`src/rtl/cdc_handshake_rx_if.sv`:
```
// cdc_handshake_rx_if: sender toggle/data and consumer valid/ready bundle for cdc_handshake_rx
interface cdc_handshake_rx_if #(
    parameter int DATA_WIDTH = 12
);
    logic                  req_tgl;
    logic [DATA_WIDTH-1:0] data_in;
    logic                  ack_tgl;
    logic [DATA_WIDTH-1:0] data_out;
    logic                  data_valid;
    logic                  data_ready;
    logic                  pending;
    logic [15:0]           word_cnt;
    modport master (
        output req_tgl, data_in, data_ready,
        input  ack_tgl, data_out, data_valid, pending, word_cnt
    );
    modport slave (
        input  req_tgl, data_in, data_ready,
        output ack_tgl, data_out, data_valid, pending, word_cnt
    );
endinterface

```
`src/rtl/cdc_handshake_rx.sv`:
```
// cdc_handshake_rx: toggle-handshake CDC receiver with one-word output slot and stall on full slot.
// CDC_RX_SYNC3_EN selects a 3-stage request synchroniser instead of 2.
module cdc_handshake_rx #(
    parameter int DATA_WIDTH = 12
) (
    input logic               clk,
    input logic               rst_n,
    cdc_handshake_rx_if.slave bus
);
`ifdef CDC_RX_SYNC3_EN
    localparam int SYNC = 3;
`else
    localparam int SYNC = 2;
`endif
    localparam logic [0:0] IDLE  = 1'b0;
    localparam logic [0:0] STALL = 1'b1;

    logic [SYNC-1:0]       r_sync;
    logic                  r_req_seen;
    logic                  r_ack;
    logic                  r_valid;
    logic                  r_pending;
    logic [0:0]            r_state;
    logic [0:0]            w_state_nx;
    logic [DATA_WIDTH-1:0] r_data;
    logic [15:0]           r_cnt;
    logic                  w_req_s;
    logic                  w_new;
    logic                  w_free;
    logic                  w_cap;

    assign w_req_s = r_sync[SYNC-1];
    assign w_new   = w_req_s ^ r_req_seen;
    assign w_free  = !r_valid || bus.data_ready;
    assign w_cap   = w_new && w_free;

    // STALL also falls back to IDLE if the sender withdraws its level (protocol violation)
    always_comb begin
        w_state_nx = (r_state == IDLE) ? ((w_new && !w_free) ? STALL : IDLE)
                                       : ((w_cap || !w_new) ? IDLE : STALL);
    end

    always_ff @(posedge clk) begin
        if (!rst_n) begin
            r_sync     <= '0;
            r_req_seen <= 1'b0;
            r_ack      <= 1'b0;
            r_valid    <= 1'b0;
            r_pending  <= 1'b0;
            r_state    <= IDLE;
            r_data     <= '0;
            r_cnt      <= '0;
        end else begin
            r_sync    <= {r_sync[SYNC-2:0], bus.req_tgl};
            r_state   <= w_state_nx;
            r_pending <= (w_state_nx == STALL);
            r_valid   <= w_cap || (r_valid && !bus.data_ready);
            if (w_cap) begin
                r_data     <= bus.data_in;
                r_req_seen <= w_req_s;
                r_ack      <= w_req_s;
                r_cnt      <= r_cnt + 16'd1;
            end
        end
    end

    assign bus.ack_tgl    = r_ack;
    assign bus.data_out   = r_data;
    assign bus.data_valid = r_valid;
    assign bus.pending    = r_pending;
    assign bus.word_cnt   = r_cnt;
endmodule

```
`src/flat_wrapper.sv`:
```
// flat-port wrapper written by rule: the top's interface ports become plain ports
module cdc_handshake_rx_flat 
#(
    parameter int DATA_WIDTH = 12
)
  (clk, rst_n, bus_req_tgl, bus_data_in, bus_data_ready, bus_ack_tgl, bus_data_out, bus_data_valid, bus_pending, bus_word_cnt);
  cdc_handshake_rx_if #(.DATA_WIDTH(DATA_WIDTH)) bus_i ();
  input logic clk;
  input logic rst_n;
  input wire logic [$bits(bus_i.req_tgl)-1:0] bus_req_tgl;
  input wire logic [$bits(bus_i.data_in)-1:0] bus_data_in;
  input wire logic [$bits(bus_i.data_ready)-1:0] bus_data_ready;
  output wire logic [$bits(bus_i.ack_tgl)-1:0] bus_ack_tgl;
  output wire logic [$bits(bus_i.data_out)-1:0] bus_data_out;
  output wire logic [$bits(bus_i.data_valid)-1:0] bus_data_valid;
  output wire logic [$bits(bus_i.pending)-1:0] bus_pending;
  output wire logic [$bits(bus_i.word_cnt)-1:0] bus_word_cnt;
  assign bus_i.req_tgl = bus_req_tgl;
  assign bus_i.data_in = bus_data_in;
  assign bus_i.data_ready = bus_data_ready;
  assign bus_ack_tgl = bus_i.ack_tgl;
  assign bus_data_out = bus_i.data_out;
  assign bus_data_valid = bus_i.data_valid;
  assign bus_pending = bus_i.pending;
  assign bus_word_cnt = bus_i.word_cnt;
  cdc_handshake_rx #(.DATA_WIDTH(DATA_WIDTH)) u_core (.clk(clk), .rst_n(rst_n), .bus(bus_i));
endmodule
```
`config.mk`:
```
export PLATFORM = ihp-sg13g2
export DESIGN_NAME = cdc_handshake_rx_flat
export DESIGN_NICKNAME = d
export VERILOG_FILES = /design/src/rtl/cdc_handshake_rx_if.sv /design/src/rtl/cdc_handshake_rx.sv /design/src/flat_wrapper.sv
export SDC_FILE = /design/constraint.sdc
export NUM_CORES = 1
export LEC_CHECK = 0
export BUFFER_PORTS_ARGS = -buffer_cell sg13g2_buf_2
export CORE_MARGIN = 25
export CORE_UTILIZATION = 30
export CTS_BUF_LIST = sg13g2_buf_4 sg13g2_buf_8 sg13g2_buf_16
export CTS_CLUSTER_DIAMETER = 40
export DETAILED_ROUTE_END_ITERATION = 16
export PLACE_DENSITY = 0.5
export SLEW_MARGIN = 20
export SYNTH_ARGS = -nofsm -noshare
export SYNTH_HDL_FRONTEND = slang
export SYNTH_SLANG_ARGS = --single-unit
```
`constraint.sdc`:
```
create_clock -name clk -period 2.7 [get_ports clk]
set_clock_uncertainty 0.2 [all_clocks]
set_input_delay 0.135 -clock clk [delete_from_list [all_inputs] [get_ports clk]]
set_output_delay 0.135 -clock clk [all_outputs]
set_load 0.02 [all_outputs]
```
# Word-level counts from Yosys, hierarchy flattened
# Index checks and enable logic that the tools add are counted.
word_totals:
  mem_bits_ro: 0
  out_inout_bits: 31
  mem_bits_rw: 0
  latchBits: 0
  regBits: 33
  mem_count: 0
  word_cells: 21
classes:
  eq_ne: 0
  n_mul: 0
  n_addsub: 1
  muxes: 3
  shifts: 0
  n_div: 0
  magnitude_cmp: 0
  reduce_logical: 10
  bitwise: 1
op_table:
  columns: ["op", "count"]
  rows:
  - ["adder 16 x 1 -> 16 bit, second input constant", 1]
  - ["zero test 1 bit", 4]
  - ["logical AND 1 bit", 3]
  - ["logical OR 1 bit", 3]
  - ["two-way mux 1 bit", 3]
  - ["XOR 1 bit", 1]

# Longest topological paths before layout
# Gate-level depths: netlist (run 1).
depth:
  ltp_word: 6
  ltp_mapped: 6

# Worst setup path before layout (run 1)
# No wires, ideal clock.
synth_timing:
  path_kind: "register to register"
  from: "reg u_core.r_req_seen"
  to: "reg u_core.r_cnt[15] (netlist: u_core.bus.word_cnt[15])"
  n_path_buf: 0
  stages_incl_launch_ff: 5
  arrival_ns: 1.045
  slack_ns: 1.334
  required_ns: 2.378
  period_less_slack_ns: 1.366
  cell_sequence: "dfrbpq_1 xor2_1 nand4_1 nor3_2 mux2_1"
synth_via:
  elab_chain_cells: 2
synth_lines:
  columns: ["element", "line", "source"]
  rows:
  - ["from (decl)", "cdc_handshake_rx.sv:19", "logic r_req_seen;"]
  - ["from (signal assigned)", "cdc_handshake_rx.sv:60", "r_req_seen <= w_req_s;"]
  - ["XOR 1 bit", "cdc_handshake_rx.sv:33", "assign w_new = w_req_s ^ r_req_seen;"]
  - ["logical AND 1 bit", "cdc_handshake_rx.sv:35", "assign w_cap = w_new && w_free;"]
  - ["to (signal assigned)", "cdc_handshake_rx.sv:62", "r_cnt <= r_cnt + 16'd1;"]
  - ["to (decl)", "cdc_handshake_rx.sv:26", "logic [15:0] r_cnt;"]
# Every way passes these cells.
# A chain may end at the register's enable or synchronous reset.

# Worst setup path after layout (run 1)
layout_timing:
  from: "reg u_core.r_req_seen"
  to: "reg u_core.r_data[11] (netlist: u_core.bus.data_out[11])"
layout_via:
  elab_chain_cells: 2
layout_lines:
  columns: ["element", "line", "source"]
  rows:
  - ["XOR 1 bit", "cdc_handshake_rx.sv:33", null]
  - ["logical AND 1 bit", "cdc_handshake_rx.sv:35", null]
  - ["to (signal assigned)", "cdc_handshake_rx.sv:59", "r_data <= bus.data_in;"]
  - ["to (decl)", "cdc_handshake_rx.sv:25", "logic [DATA_WIDTH-1:0] r_data;"]
# Every way passes these cells.

==> flow_metrics.env, run 1 <==
export IMPL_root_buffer="buf_4"
export IMPL_crit_path_end_kind="flip-flop"
export IMPL_drv_slew=0
export IMPL_die_h_microns=146.7
export IMPL_r2r_cells=6
export IMPL_cts_buffer_depth=2
export IMPL_setup_worst_path_end="u_core.bus.data_out[11]"
export IMPL_wl_metal2_microns=3033
export IMPL_grtUsageTotal_pct=3.984
export IMPL_regArea_sq_um=1617
export IMPL_required_ns=2.59
export IMPL_multiInputGateArea_sq_um=1100
export IMPL_grt_pass1_vias=1463
export IMPL_place_ws_ns=1.140
export IMPL_die_w_microns=146.7
export IMPL_path_cells="xnor2_1, buf_1, nor2_1, buf_1, nand2_1, a21oi_1"
export IMPL_cp_max_fo=8
export IMPL_wl_per_cell_microns=22.28
export IMPL_clk_pin_slew_worst_paths_ns=0.04
export IMPL_grt_overflow_total=0
export IMPL_setup_violations=0
export IMPL_cpMaxStageDelayCell="nor2_1"
export IMPL_slew_headroom_pct=86.68
export IMPL_ys_ff_latch=33
export IMPL_grt_first_pass_wirelength_microns=9288
export IMPL_yosys_top_cells_area="dfrbpq_1 (58%), a21oi_1 (6.1%), o21ai_1 (5.2%), nand2_1 (4.1%), nand4_1 (3.5%)"
export IMPL_r2r_slack_ns=1.11
export IMPL_peakVddDrop_v=0.001346
export IMPL_power_density_nw_per_um2=257.6
export IMPL_setup_slack_ns=1.114
export IMPL_crit_arrival_ns=1.47
export IMPL_start_util_pct=30.90
export IMPL_cap_violations=0
export IMPL_wl_metal3_microns=2867
export IMPL_r2r_start="u_core.r_req_seen"
export IMPL_totalWireLength_microns=5970
export IMPL_finalHoldViolations=0
export IMPL_synth_yosys_seq_area_share_pct=57.67
export IMPL_via_per_inst=5.067
export IMPL_ys_types=26
export IMPL_crit_top_cell="buf_1"
export IMPL_die_area_sq_um=21510
export IMPL_first_iter_violations=66
export IMPL_yosysTopAreaCell="dfrbpq_1"
export IMPL_status="finished, final reports clean"
export IMPL_cts_buffers=9
export IMPL_path_class="reg -> reg"
export IMPL_cts_max_level=3
export IMPL_final_setup_tns_ns=0
export IMPL_io_buffers=46
export IMPL_cts_tree="built"
export IMPL_ant_nets=0
export IMPL_worst_pin_slew_ns=0.3339
export IMPL_slowest_delay_ns=0.25
export IMPL_core_sq_um=9072
export IMPL_layout_drive_gt1_share_pct=21.64
export IMPL_clock_sinks=33
export IMPL_drtPass1Iterations=4
export IMPL_syn_avg_cell_area_sq_um=17.97
export IMPL_grt_max_degree=9
export IMPL_fin_nets=279
export IMPL_max_freq_mhz=630.5
export IMPL_startpoint="u_core.r_req_seen"
export IMPL_yosys_warnings=1
export IMPL_min_path_type="in -> reg"
export IMPL_synth_top_cell_area_share_pct=57.67
export IMPL_areaGrowthSynthToFinish_pct=38.64
export IMPL_metal4_length_microns=69
export IMPL_syn_area_sq_um=2803
export IMPL_diodes=0
export IMPL_dr_total_vias=1358
export IMPL_tap_cells=0
export IMPL_rr_endpoint="u_core.bus.data_out[11]"
export IMPL_num_rows=25
export IMPL_n_fill_cell=564
export IMPL_hpwl_microns=4509
export IMPL_period_needed_ns=1.586
export IMPL_antenna_found_initial=0
export IMPL_drcViolationCount=0
export IMPL_insertion_delay_ns=0.22
export IMPL_io_pins=47
export IMPL_p_leak_nw=343.2
export IMPL_timing_final_crit_share_pct=58.75
export IMPL_rsz0062_at_grt="no"
export IMPL_globalplace_congestion=0.5001
export IMPL_drv_fanout=0
export IMPL_power_total_mw=1.001
export IMPL_hold_slack_ns=0.008301
export IMPL_syn_inst=156
export IMPL_start_kind="flip-flop"
registers in the layout, summed over array words and instances, names as in the netlist:
| name | flops |
|---|---|
| u_core.bus.word_cnt | 16 |
| u_core.bus.pending | 1 |
| u_core.r_req_seen | 1 |
| u_core.r_sync | 2 |
| u_core.bus.data_out | 12 |
| u_core.bus.data_valid | 1 |
cells in the final DEF, fill, tap and decap left out, drive strengths merged, types with 4 or more instances in the layout:
master	netlist	final
nand2	16	16
inv	5	12
dlygate4sd3	0	15
tiehi	1	33
nor2	12	12
dfrbpq	33	33
xor2	4	4
and2	6	6
nand4	9	9
buf	7	65
o21ai	16	16
xnor2	6	6
a21oi	19	19
routing by layer:
layer | part of all wire, % | global-route usage [%] | vias up
Metal4 | 1.2 | 0 | 0
Metal2 | 51 | 8.969 | 583
Metal1 | - | - | 755
Metal3 | 48 | 7.138 | 20
Metal5 | 0 | 0 | -
metrics by stage:
step           utilization (%)  instance area (sq um)  std cells
2_1_floorplan                -                   3035        188
4_1_cts                  42.84                   3886        268
5_1_grt                  42.84                   3886        268
3_5_place_dp             38.28                   3473        237
3_3_place_gp             38.28                   3473        237
6_report                 42.84                   3886        268
worst min-delay path by stage:
stage | start | end | cells past startpoint
finish | bus_data_ready | u_core.bus.data_out[7] | 4
global route | bus_data_ready | u_core.bus.data_out[7] | 4
CTS | bus_data_ready | u_core.bus.data_out[7] | 4
detailed placement | u_core.r_sync[0] | u_core.r_sync[1] | 1
global placement | u_core.r_sync[0] | u_core.r_sync[1] | 1
floorplan | rst_n | u_core.r_sync[0] | 1
repair_timing:
item,in CTS,in global routing
endpoints found under the setup margin,0,0
hold endpoints to repair,16,0
hold buffers,15,0
setup buffers,0,0
resized for setup,0,0
worst max-delay path, delay by kind of cell, from the launching register on:
family / cells / cell delay, ns
XOR/XNOR: 1 / 0.20
AND/OR/NAND/NOR: 2 / 0.34
AO/OA/AOI/OAI: 1 / 0.09
buffers and inverters: 2 / 0.41
flip-flops: 1 / 0.21
Yosys cell counts, drive strengths merged:
| cell type | instances |
|---|---|
| a21o | 1 |
| nand2 | 16 |
| and2 | 6 |
| or3 | 1 |
| nor2 | 12 |
| dfrbpq | 33 |
| nor4 | 2 |
| and4 | 2 |
| nand3 | 3 |
| nand3b | 2 |
| nor2b | 1 |
| tiehi | 1 |
| buf | 7 |
| and3 | 3 |
| inv | 5 |
| mux2 | 3 |
| xnor2 | 6 |
| a21oi | 19 |
| nor3 | 3 |
| xor2 | 4 |
| o21ai | 16 |
| nand2b | 1 |
| nand4 | 9 |
power by group:
group	internal (mW)	total, mW	switching, mW
Sequential	0.676	0.682	0.00583
Combinational	0.0312	0.0677	0.0365
Clock	0.130	0.252	0.122
Total	0.837	1.00	0.164
logic make-up (layout without fill, tap and decap cells):
family | Yosys count | count (layout) | synth area share, %
AOI/OAI and AO/OA | 36 | 36 | 11.78
xor gates and xnor gates | 10 | 10 | 5.178
buffers and inverters | 12 | 92 | 2.848
DFF | 33 | 33 | 57.67
muxes | 3 | 3 | 1.942
other | 1 | 33 | 0.2589
and+or+nand+nor | 61 | 61 | 20.32
cell type report:
class                           instances  area share (%)
Timing Repair Buffer                   71           18.91
Clock inverter                          7          0.9804
Sequential cell                        33           41.60
Tie cell                               33           6.162
Multi-Input combinational cell        110           28.29
Clock buffer                            9           3.361
Inverter                                5          0.7003
Note: power is estimated with default switching activity, not from simulation.
==> inputs of run 2 (changes only) <==
--- a/config.mk
+++ b/config.mk
@@ -5,6 +5,7 @@
 export SDC_FILE = /design/constraint.sdc
 export NUM_CORES = 1
 export LEC_CHECK = 0
+export ABC_AREA = 1
 export BUFFER_PORTS_ARGS = -buffer_cell sg13g2_buf_2
 export CORE_MARGIN = 25
 export CORE_UTILIZATION = 30
==> constraint.sdc (replaced) <==
create_clock -name clk -period 1.6 [get_ports clk]
set_clock_uncertainty 0.2 [all_clocks]
set_input_delay 0.08 -clock clk [delete_from_list [all_inputs] [get_ports clk]]
set_output_delay 0.08 -clock clk [all_outputs]
set_load 0.02 [all_outputs]
==> run 2 against run 1 <==
Global-route usage is 0.065 points lower. Via count is 6.8% lower. Cell count is 6.0% higher. Power is 72% higher. Combinational power is 92% higher. Synthesized cell count is 0.64% lower. Non-clock buffer count is 16 higher. Critical endpoint is now u_core.bus.word_cnt[13]. Largest power group unchanged.
==> flow_metrics.env, run 2 <==
export IMPL_grt_pass1_vias=1316
export IMPL_yosys_area_share_simple_pct=19.08
export IMPL_slew_headroom_pct=92.12
export IMPL_n_fill_cell=524
export IMPL_place_inst=243
export IMPL_r2r_slack_ns=0.04
export IMPL_tap_cells=0
export IMPL_drcViolationCount=0
export IMPL_syn_area_sq_um=2596
export IMPL_cts_tree="built"
export IMPL_yosysTopAreaCell="dfrbpq_1"
export IMPL_synth_top_cell_area_share_pct=62.26
export IMPL_r2r_cells=11
export IMPL_die_h_microns=143.0
export IMPL_core_sq_um=8361
export IMPL_dr_total_vias=1266
export IMPL_slowest_delay_ns=0.19
export IMPL_fin_nets=295
export IMPL_synth_common_cells="dfrbpq_1 (33), inv_1 (29), nor2_1 (18), nor3_1 (16), o21ai_1 (14)"
export IMPL_synth_compound_area_share_pct=9.434
export IMPL_cp_max_fo=3
export IMPL_hold_path_end="u_core.r_sync[1]"
export IMPL_dpl_instance_area_sq_um=3306
export IMPL_path_cells="nand2_2, nor3_2, nand4_1, buf_2, nor3_2, nand4_1, buf_2, nor2_2, and2_1, nor2_2, nor3_2"
export IMPL_drv_fanout=0
export IMPL_setup_slack_ns=0.03827
export IMPL_stdcell_area_sq_um=3874
export IMPL_globalplace_congestion=0.5191
export IMPL_metal4_length_microns=57
export IMPL_final_common_cell="buf_2"
export IMPL_wl_metal2_microns=3142
export IMPL_synth_comb_area_leader="simple AND/OR/NAND/NOR gates"
export IMPL_power_density_nw_per_um2=445.7
export IMPL_required_ns=1.50
export IMPL_instances_no_fill=284
export IMPL_grt_overflow_total=0
export IMPL_io_buffers=46
export IMPL_cap_violations=0
export IMPL_cpMaxStageDelayCell="dfrbpq_2"
export IMPL_num_rows=24
export IMPL_wl_per_cell_microns=19.01
export IMPL_r2r_start="u_core.bus.word_cnt[0]"
export IMPL_final_cell_mix="buf_2 (52), inv_1 (36), tiehi (33)"
export IMPL_clk_pin_slew_worst_paths_ns=0.04
export IMPL_via_per_inst=4.458
export IMPL_start_kind="flip-flop"
export IMPL_first_iter_violations=82
export IMPL_totalWireLength_microns=5398
export IMPL_start_util_pct=31.05
export IMPL_cellInternalPower_mw=1.433
export IMPL_peakVddDrop_v=0.003216
export IMPL_cts_buffers=9
export IMPL_antenna_found_initial=0
export IMPL_synth_xor_area_share_pct=0.5590
export IMPL_diodes=0
export IMPL_hold_slack_ns=0.05745
export IMPL_die_area_sq_um=20460
export IMPL_grt_first_pass_wirelength_microns=8200
export IMPL_fin_util_pct=46.33
export IMPL_clock_sinks=33
export IMPL_grtUsageTotal_pct=3.919
export IMPL_min_from="u_core.r_sync[0]"
export IMPL_yosys_top_cells_area="dfrbpq_1 (62%), inv_1 (6.1%), nor3_1 (5.6%), nor2_1 (5.0%), o21ai_1 (4.9%)"
export IMPL_place_ws_ns=-0.04423
export IMPL_pwr_share_seq_pct=67.2
export IMPL_power_frac_clock_pct=25.3
export IMPL_setup_violations=0
export IMPL_min_path_type="reg -> reg"
export IMPL_crit_arrival_ns=1.46
export IMPL_power_switching_mw=0.2939
export IMPL_ant_nets=0
export IMPL_critPathTopFamily="simple AND/OR/NAND/NOR gates"
export IMPL_final_setup_tns_ns=0
export IMPL_drtPass1Iterations=4
export IMPL_crit_top_cell="nor3_2"
export IMPL_crit_path_end_kind="flip-flop"
export IMPL_status="finished, final reports clean"
export IMPL_insertion_delay_ns=0.23
export IMPL_power_total_mw=1.727
export IMPL_synth_ff_type="dfrbpq_1"
export IMPL_worst_pin_slew_ns=0.1977
export IMPL_comb_power_share_pct=7.5
export IMPL_drv_slew=0
export IMPL_rsz0062_at_grt="yes"
export IMPL_cts_buffer_depth=2
export IMPL_cts_max_level=3
export IMPL_holdPathStages=2
export IMPL_synth_yosys_seq_area_share_pct=62.26
export IMPL_period_needed_ns=1.562
export IMPL_syn_avg_cell_area_sq_um=16.75
export IMPL_grt_max_degree=9
export IMPL_synthMostInstantiatedCell="dfrbpq_1"
export IMPL_yosys_warnings=1
export IMPL_crit_buf_inv=2
export IMPL_rr_endpoint="u_core.bus.word_cnt[13]"
export IMPL_ys_ff_latch=33
export IMPL_timing_final_crit_share_pct=97.61
export IMPL_p_leak_nw=298.0
export IMPL_path_class="reg -> reg"
export IMPL_hpwl_microns=4017
export IMPL_ys_types=18
export IMPL_die_w_microns=143.0
export IMPL_largest_reg_flops=16
export IMPL_swShare_pct=17.02
export IMPL_root_buffer="buf_4"
export IMPL_synthMuxAreaShare_pct=0
export IMPL_max_freq_mhz=640.3
export IMPL_syn_inst=155
export IMPL_layout_drive_gt1_share_pct=26.41
export IMPL_areaGrowthSynthToFinish_pct=49.20
export IMPL_finalHoldViolations=0
export IMPL_io_pins=47
export IMPL_wl_metal3_microns=2199
[run 2: cell count changes after synthesis, moves of 5 or more]
cell,before,now
inv_1,5,29
nor3_1,1,16
nand4_1,9,2
a21oi_1,19,13
nor2_1,12,18
and2_1,6,1
nand2_1,16,11
xnor2_1,6,1
[run 2: layer usage]
layer   vias up  track usage, %  part of all wire (%)
Metal5        -               0                     0
Metal4        0               0                   1.1
Metal3       11           5.730                    41
Metal2      518           10.52                    58
Metal1      737               -                     -
[run 2: area by class of cell]
class,count,area [sq um],share of cell area (%)
Timing Repair Buffer,87,889.1,22.95
Sequential cell,33,1624,41.92
Multi-Input combinational cell,86,794.7,20.52
Tie cell,33,239.5,6.183
Inverter,29,157.9,4.075
Clock buffer,9,130.6,3.372
Clock inverter,7,38.10,0.9836
[run 2: logic make-up after synthesis]
kind of cell	after synthesis
AO/OA/AOI/OAI	27
XOR/XNOR	1
buffers and inverters	35
flip-flops	33
other	1
AND/OR/NAND/NOR	58
[run 2: worst max-delay path by stage]
| stage | startpoint | to | cells after the start |
|---|---|---|---|
| 3_3_place_gp | u_core.bus.word_cnt[1] | u_core.bus.word_cnt[12] | 10 |
| 4_1_cts | u_core.bus.word_cnt[1] | u_core.bus.word_cnt[13] | 11 |
| 6_report | u_core.bus.word_cnt[0] | u_core.bus.word_cnt[13] | 11 |
| 3_5_place_dp | u_core.bus.word_cnt[1] | u_core.bus.word_cnt[13] | 10 |
| 5_1_grt | u_core.bus.word_cnt[0] | u_core.bus.word_cnt[13] | 11 |
| 2_1_floorplan | u_core.bus.word_cnt[0] | u_core.bus.word_cnt[13] | 9 |
[run 2: power by group through the flow]
| stage | combinational [mW] | sequential (mW) | clock, mW |
|---|---|---|---|
| final | 0.130 | 1.16 | 0.437 |
| after global routing | 0.146 | 1.16 | 0.493 |
| after CTS | 0.130 | 1.16 | 0.454 |
| after detailed placement | 0.104 | 1.17 | 0 |
| after global placement | 0.103 | 1.17 | 0 |
| after floorplan | 0.0442 | 1.19 | 0 |
[run 2: what timing repair did]
action,in CTS,in global routing
pin swaps,1,9
resized for setup,1,13
endpoints found under the setup margin,3,10
hold buffers,18,0
hold endpoints to repair,19,0
setup buffers,1,6
[run 2: tightest hold or removal path, stage by stage, from the launching register on]
cell	delay, ns
dfrbpq_1	0.17
nand2_1	0.03
inv_1	0.02
